[src/rtl/mem_wb_stage.sv]
// rtl/mem_wb_stage.sv - MEM/WB pipeline register, writeback select and sticky HALT tracking (optional MEM_WB_RETIRE_COUNT_EN retire counter)
module mem_wb_stage #(
    parameter int NB_WIDTH = 32,
    parameter int NB_REG   = 5
) (
    input  logic                i_clk,
    input  logic                i_reset,
    input  logic                i_stall,
    input  logic                i_flush,
    input  logic                i_valid,
    input  logic [NB_WIDTH-1:0] i_read_data,
    input  logic [NB_WIDTH-1:0] i_alu_result,
    input  logic [NB_WIDTH-1:0] i_pc_plus8,
    input  logic [NB_REG-1:0]   i_rd,
    input  logic                i_reg_write_CU,
    input  logic [1:0]          i_wb_sel_CU,
    input  logic                i_halt_CU,
    output logic                o_reg_write,
    output logic [NB_REG-1:0]   o_wb_reg,
    output logic [NB_WIDTH-1:0] o_wb_data,
    output logic                o_fwd_valid,
`ifdef MEM_WB_RETIRE_COUNT_EN
    output logic [31:0]         o_retired,
`endif
    output logic                o_halt
);

    typedef enum logic {
        RUN    = 1'b0,
        HALTED = 1'b1
    } state_t;

    state_t              state_q;
    logic                valid_q;
    logic [NB_WIDTH-1:0] read_data_q;
    logic [NB_WIDTH-1:0] alu_q;
    logic [NB_WIDTH-1:0] pc8_q;
    logic [NB_REG-1:0]   rd_q;
    logic                reg_write_q;
    logic [1:0]          wb_sel_q;
    logic                halt_q;

    // A flush overrides a stall, so the stage only truly holds on a stall without flush
    logic hold;
    assign hold = i_stall & ~i_flush;

    // A HALT sitting in the register already counts as halted, so it never writes back
    logic halted;
    assign halted = (state_q == HALTED) | (valid_q & halt_q);

    // Stage registers: reset clears, flush inserts a bubble, stall holds, otherwise load
    always_ff @(posedge i_clk) begin
        if (!i_reset) begin
            valid_q     <= 1'b0;
            read_data_q <= '0;
            alu_q       <= '0;
            pc8_q       <= '0;
            rd_q        <= '0;
            reg_write_q <= 1'b0;
            wb_sel_q    <= 2'b00;
            halt_q      <= 1'b0;
        end else if (i_flush || !i_stall) begin
            valid_q     <= i_valid & ~i_flush;
            read_data_q <= i_read_data;
            alu_q       <= i_alu_result;
            pc8_q       <= i_pc_plus8;
            rd_q        <= i_rd;
            reg_write_q <= i_reg_write_CU;
            wb_sel_q    <= i_wb_sel_CU;
            halt_q      <= i_halt_CU;
        end
    end

    // Halt state: enter once the valid HALT leaves the register; only reset returns to RUN
    always_ff @(posedge i_clk) begin
        if (!i_reset) begin
            state_q <= RUN;
        end else if (!hold && state_q == RUN && valid_q && halt_q) begin
            state_q <= HALTED;
        end
    end

`ifdef MEM_WB_RETIRE_COUNT_EN
    // Retire counter: one count per valid instruction leaving the stage while running
    always_ff @(posedge i_clk) begin
        if (!i_reset) begin
            o_retired <= 32'd0;
        end else if (valid_q && !hold && state_q == RUN) begin
            o_retired <= o_retired + 32'd1;
        end
    end
`endif

    // Writeback source mux on the registered fields
    always_comb begin
        o_wb_data = alu_q;
        case (wb_sel_q)
            2'b01:   o_wb_data = read_data_q;
            2'b10:   o_wb_data = pc8_q;
            default: o_wb_data = alu_q;
        endcase
    end

    assign o_wb_reg    = rd_q;
    assign o_reg_write = valid_q & reg_write_q & (rd_q != '0) & ~halted;
    assign o_fwd_valid = o_reg_write;
    assign o_halt      = halted;

endmodule

[config.mk]
export PLATFORM = ihp-sg13g2
export DESIGN_NAME = mem_wb_stage
export DESIGN_NICKNAME = d
export VERILOG_FILES = /design/src/rtl/mem_wb_stage.sv
export SDC_FILE = /design/constraint.sdc
export NUM_CORES = 1
export LEC_CHECK = 0
export BUFFER_PORTS_ARGS = -buffer_cell sg13g2_buf_2
export CORE_UTILIZATION = 55
export CTS_CLUSTER_SIZE = 7
export DETAILED_ROUTE_END_ITERATION = 16
export PLACE_DENSITY_LB_ADDON = 0.1
export SYNTH_ARGS = -nofsm -noshare
export SYNTH_HDL_FRONTEND = slang
export SYNTH_SLANG_ARGS = --single-unit
[constraint.sdc]
create_clock -name i_clk -period 1.1 [get_ports i_clk]
set_input_delay 0.165 -clock i_clk [delete_from_list [all_inputs] [get_ports i_clk]]
set_output_delay 0.165 -clock i_clk [all_outputs]
set_load 0.03 [all_outputs]
==> results of run 1 <==
[path summary, 6_finish.rpt]
kind	start	endpoint	slack (ps)	cells past startpoint
hold reg to reg	valid_q	valid_q	330	2
hold / removal	i_stall	valid_q	40	3
setup / recovery	wb_sel_q[0]	o_wb_data[31]	-250	7
setup reg to reg	wb_sel_q[0]	wb_sel_q[0]	370	4
[Yosys cell counts, drive strengths merged]
cell type / number / area, um2
dfrbpq: 107 / 5240
nor3: 1 / 9.07
tiehi: 1 / 7.26
buf: 43 / 684
nor2b: 1 / 9.07
o21ai: 33 / 299
inv: 3 / 16.3
nand2b: 33 / 305
nand3: 1 / 9.07
and2: 105 / 953
mux2: 137 / 2500
nor4: 1 / 10.9
a21oi: 35 / 318
nor2: 33 / 240
[routing by layer]
metal	vias up	routed length [um]	part of all wire, %	track usage (%)
Metal4	2	351	1.7	0.149
Metal1	2409	-	-	-
Metal2	1871	11700	56	23.9
Metal3	60	8700	42	13.6
Metal5	-	5	0.024	0
[layout make-up]
| cell class | count | area [um2] |
|---|---|---|
| inverter | 3 | 16.3 |
| clock buffer | 17 | 392 |
| fill | 815 | 4790 |
| clock inverter | 5 | 27.2 |
| tie | 107 | 777 |
| sequential | 107 | 5250 |
| timing repair buffer | 231 | 2750 |
| multi-input combinational | 380 | 4810 |
[where the power goes]
| group | total, W | internal (W) | switching (W) |
|---|---|---|---|
| Clock | 0.00204 | 0.00111 | 0.000930 |
| Combinational | 0.00147 | 0.000823 | 0.000650 |
| Sequential | 0.00561 | 0.00551 | 0.0000964 |
[repair_timing]
| item | in CTS | in global routing |
|---|---|---|
| resized for setup | 67 | 46 |
| cloned | 0 | 0 |
| hold buffers | 1 | 0 |
| endpoints found under the setup margin | 34 | 34 |
| hold endpoints to repair | 1 | 0 |
| pin swaps | 10 | 8 |
| setup buffers | 7 | 3 |
[cell usage in the layout, fill, tap and decap left out]
master / Yosys / routed
dfrbpq_2: 0 / 3
nand2b_1: 32 / 32
mux2_1: 131 / 131
buf_16: 5 / 8
nand2b_2: 1 / 1
dfrbpq_1: 107 / 104
nor3_1: 1 / 1
nor4_2: 0 / 1
buf_8: 9 / 38
nand3_1: 1 / 1
buf_2: 7 / 158
a21oi_1: 35 / 20
a21oi_2: 0 / 15
buf_1: 19 / 26
and2_1: 105 / 105
inv_1: 3 / 8
dlygate4sd3_1: 0 / 1
nor2b_1: 1 / 1
nor2_2: 0 / 19
o21ai_1: 33 / 33
tiehi: 1 / 107
mux2_2: 6 / 6
nor2_1: 33 / 14
buf_4: 3 / 17
[cell families (layout without fill, tap and decap cells)]
family,count (synthesis),count (layout),share of synthesized area (%)
flip-flops,107,107,49.5
AO/OA/AOI/OAI,68,68,5.82
buffers and inverters,46,256,6.61
multiplexers,137,137,23.6
other,1,107,0.0685
AND/OR/NAND/NOR,175,175,14.5
[stage by stage]
step                instances  cell area (um2)  hold WS, ps
detailed placement        818            12700          293
floorplan                 640            11400          224
CTS                       848            13700         28.7
finish                    850            14000         44.6
global route              850            14000         31.1
global placement          818            12700          293
[critical path: cells and delay by family, from the launching register on]
kind | cells | cell delay [ps]
compound gates | 1 | 80
buf+inv | 4 | 380
simple gates | 1 | 40
mux | 1 | 130
flops | 1 | 210
==> reports/results.tsv, run 1 <==
metric	value	unit
outcome	finished with violations	
failing checks	fanout limit, setup timing	
fin worst setup slack	-254	ps
Longest Clk Path Bufs	2	
Leakage Power	416	nW
final global-route overflow total	0	
DRT iter0 DRCs	183	
all-layer global routing usage	9.11	%
distinct cell type count after synthesis	20	
VDD IR-drop max	0.0145	V
Max Cap Viol	0	
Crit Path Max Fanout	6	
TAP cells	0	
DRT Pass-1 Iters	4	
gpl congestion	0.561	
CORE AREA	18800	um2
Final Setup Violations	34	
biggest regs	alu_q (32), pc8_q (32), read_data_q (32)	
Syn Area/Cell	19.8	um2
Util after Layout	74.5	%
die area	30200	um2
Period minus WS final	1350	ps
Post-DRT Antenna Nets	0	
Hold Fails Final Rpt	0	
Setup TNS	-6440	ps
Worst Setup Slack post-DPL	-20.0	ps
Die W	174	um
Post-Syn Area	10600	um2
sequential-to-total area share from yosys stat	49.5	%
Synth-to-Final Area Change	32.3	%
first-pass GRT wire length	31.3	mm
number of buffers created by CTS	17	
Worst Path Required	940	ps
CP startpoint kind	flip-flop	
DR WL/cell	24.4	um
initial antenna violation count	0	
Post-Syn Instances	534	
largest net degree at the start of global routing	17	
Final Net Count	957	
max_slew headroom	92.1	%
part of the cycle the worst path needs	123	%
HP Class	primary input to flip-flop	
hpwl dp	16.1	mm
Final Max Tran Viols	0	
Crit. End Element	output pin	
vias in the first global route	4700	
TritonCTS clock tree	done	
Highest Clock Rate	739	MHz
slowest cell delay on critical path	210	ps
routed vias	4342	
Initial Utilization	56.3	%
via-per-instance ratio	5.11	
clk sink count	107	
FP Rows	36	
Slew @ Worst Pin	199	ps
max-fanout violation count	1	
Max H-tree Level	4	
clock root buffer master	buf_4	
die height	174	um
total length of routed wires	20.8	mm
critical-path cell list	buf_8 > buf_8 > buf_16 > mux2_1 > nor2_2 > a21oi_2 > buf_4	
io pins	150	
crit path kind	flip-flop to output pin	
slowest CP cell	dfrbpq_2	
Top cell by count, worst path	buf_8	
CTS clk-pin slew, worst paths	40	ps
FF+latch count, synth	107	
n_diodes	0	
Ys Warns	1	
total power	0.00913	W
I/O Buffers	149	
pwr/cell area	651	nW/um2
Final Skew	1.23	ps
CP arrival	1190	ps
share of layout cells above drive strength 1	31.3	%
Clk Latency, worst-skew pair	340	ps
RSZ-0062 raised after global routing	true	
# DRC	0	
Power figures use the tool's default switching activity.
==> run 2: changes to the inputs <==
--- a/config.mk
+++ b/config.mk
@@ -9,7 +9,8 @@
 export CORE_UTILIZATION = 55
 export CTS_CLUSTER_SIZE = 7
 export DETAILED_ROUTE_END_ITERATION = 16
-export PLACE_DENSITY_LB_ADDON = 0.1
+export PLACE_DENSITY = 0.85
+export REMOVE_ABC_BUFFERS = 1
 export SYNTH_ARGS = -nofsm -noshare
 export SYNTH_HDL_FRONTEND = slang
 export SYNTH_SLANG_ARGS = --single-unit
==> run 2 against run 1 <==
Net effect: the flow still finishes with violations (fanout limit, setup timing); maximum frequency up 0.23%; global-route usage up 0.65 points; sequential share of layout area down 0.48 points; design area up 1.4%; clock skew down 1.2 ps; power up 0.60%; critical path type unchanged; largest power group unchanged.
==> reports/results.tsv, run 2 (synthesis gave the netlist of run 1 again) <==
metric	value	unit	change
Crit. End Element	output pin		
total length of routed wires	21.9	mm	+5.4%
TAP cells	0		unchanged
DRT iter0 DRCs	216		+18%
slowest CP cell	dfrbpq_2		
Util after Layout	75.6	%	+1.0 points
FF-to-FF Start	wb_sel_q[0]		
die height	174	um	unchanged
total power	0.00918	W	+0.60%
Worst Path Required	940	ps	about the same
final global-route overflow total	0		unchanged
Longest Clk Path Bufs	2		unchanged
CTS clk-pin slew, worst paths	40	ps	about the same
Synth-to-Final Area Change	34.2	%	
Cells after DPL	825		+0.86%
Final Setup Violations	34		unchanged
Max Cap Viol	0		unchanged
CP Launch Point	wb_sel_q[0]		
failing checks	fanout limit, setup timing		
Final Max Tran Viols	0		unchanged
DR WL/cell	25.6	um	+4.9%
part of the cycle the worst path needs	123	%	-0.28 points
Slew @ Worst Pin	217	ps	+18.1 ps
die area	30200	um2	unchanged
crit path kind	flip-flop to output pin		
first-pass GRT wire length	34.0	mm	+8.7%
Highest Clock Rate	740	MHz	+0.23%
CORE AREA	18800	um2	unchanged
non-filler cells, final	854		+0.47%
initial antenna violation count	0		unchanged
Fill cells	751		-7.9%
Hold Startpoint	i_stall		
slowest cell delay on critical path	220	ps	about the same
FF-to-FF setup slack	310	ps	-60 ps
Max H-tree Level	4		unchanged
Initial Utilization	56.3	%	unchanged
FP Rows	36		unchanged
Crit Path Max Fanout	7		+1
Metal3 WL	8.84	mm	+1.6%
Hold Fails Final Rpt	0		unchanged
CP startpoint kind	flip-flop		
via-per-instance ratio	5.26		+3.0%
DRT Pass-1 Iters	4		unchanged
HP Class	primary input to flip-flop		
gpl congestion	0.565		+0.66%
Leakage Power	417	nW	about the same
pwr/cell area	646	nW/um2	-0.78%
outcome	finished with violations		
max_slew headroom	91.3	%	-0.72 points
fin worst setup slack	-251	ps	+3.08 ps
most frequent cells in the layout	buf_2, mux2_1, tiehi, and2_1, dfrbpq_1		
routed vias	4493		+3.5%
CP arrival	1190	ps	about the same
leading cell type in the layout, fill and taps excluded	buf_2		
Design Area, Final	14200	um2	+1.4%
Final Skew	0.0464	ps	-1.18 ps
RSZ-0062 raised after global routing	true		
TritonCTS clock tree	done		
io pins	150		unchanged
Post-DRT Antenna Nets	0		unchanged
Clk Latency, worst-skew pair	340	ps	about the same
I/O Buffers	149		unchanged
number of buffers created by CTS	17		unchanged
share of layout cells above drive strength 1	30.7	%	-0.61 points
Final Net Count	961		+0.42%
VDD IR-drop max	0.00613	V	-58%
Period minus WS final	1350	ps	-3.08 ps
n_diodes	0		unchanged
WL Metal2	12.6	mm	+7.4%
Die W	174	um	unchanged
hpwl dp	16.9	mm	+4.7%
all-layer global routing usage	9.77	%	+0.65 points
Post-DP Area	13000	um2	+2.6%
biggest regs	alu_q (32), pc8_q (32), read_data_q (32)		
clock root buffer master	buf_4		
critical-path cell list	buf_8 > buf_16 > mux2_1 > nor2_2 > a21oi_1 > buf_2		
max-fanout violation count	1		unchanged
largest net degree at the start of global routing	17		unchanged
clk sink count	107		unchanged
Max Used Layer	Metal5		
vias in the first global route	4949		+5.3%
wire length on Metal4	454	um	+29%
# DRC	0		unchanged
-- run 2: cell type report --
type / count / area (um2) / area share (%)
Clock buffer: 17 / 392 / 2.76
Inverter: 3 / 16.3 / 0.115
Sequential cell: 107 / 5250 / 36.9
Timing Repair Buffer: 235 / 2950 / 20.7
Multi-Input combinational cell: 380 / 4810 / 33.8
Tie cell: 107 / 777 / 5.46
Clock inverter: 5 / 27.2 / 0.191
-- run 2: what timing repair did --
item | CTS | global route
hold endpoints to repair | 1 | 0
hold buffers | 1 | 0
setup buffers | 6 | 0
pin swaps | 8 | 6
setup endpoints to repair | 34 | 34
gates resized for setup | 62 | 37
cloned | 0 | 0
-- run 2: final timing paths --
check                           cells after the start      endpoint
worst max-delay path                                6  o_wb_data[5]
worst min-delay path                                4       valid_q
worst max register to register                      5   wb_sel_q[0]
worst min register to register                      2       state_q
-- run 2: power by group --
group	switching [W]	internal, W
sequential	0.0000994	0.00552
clock	0.000933	0.00111
combinational	0.000671	0.000849
-- run 2: per-stage QoR --
| step | setup TNS [ps] | setup WS, ps | hold slack [ps] |
|---|---|---|---|
| floorplan | -112270 | -863 | 224 |
| global placement | 0 | 59.9 | 293 |
| detailed placement | 0 | 15.8 | 294 |
| CTS | -6650 | -233 | 17.5 |
| global route | -9220 | -328 | 7.25 |
| finish | -6340 | -251 | 34.8 |
-- run 2: routing by layer --
layer / track usage [%] / vias to the layer above
Metal1: - / 2425
Metal2: 26.0 / 1987
Metal3: 14.2 / 79
Metal4: 0.403 / 2
Metal5: 0 / -
-- run 2: critical path, delay by kind of cell, from the launching register on --
family / cells / cell delay (ps)
flops: 1 / 220
buf+inv: 3 / 330
mux: 1 / 170
compound gates: 1 / 50
simple gates: 1 / 70
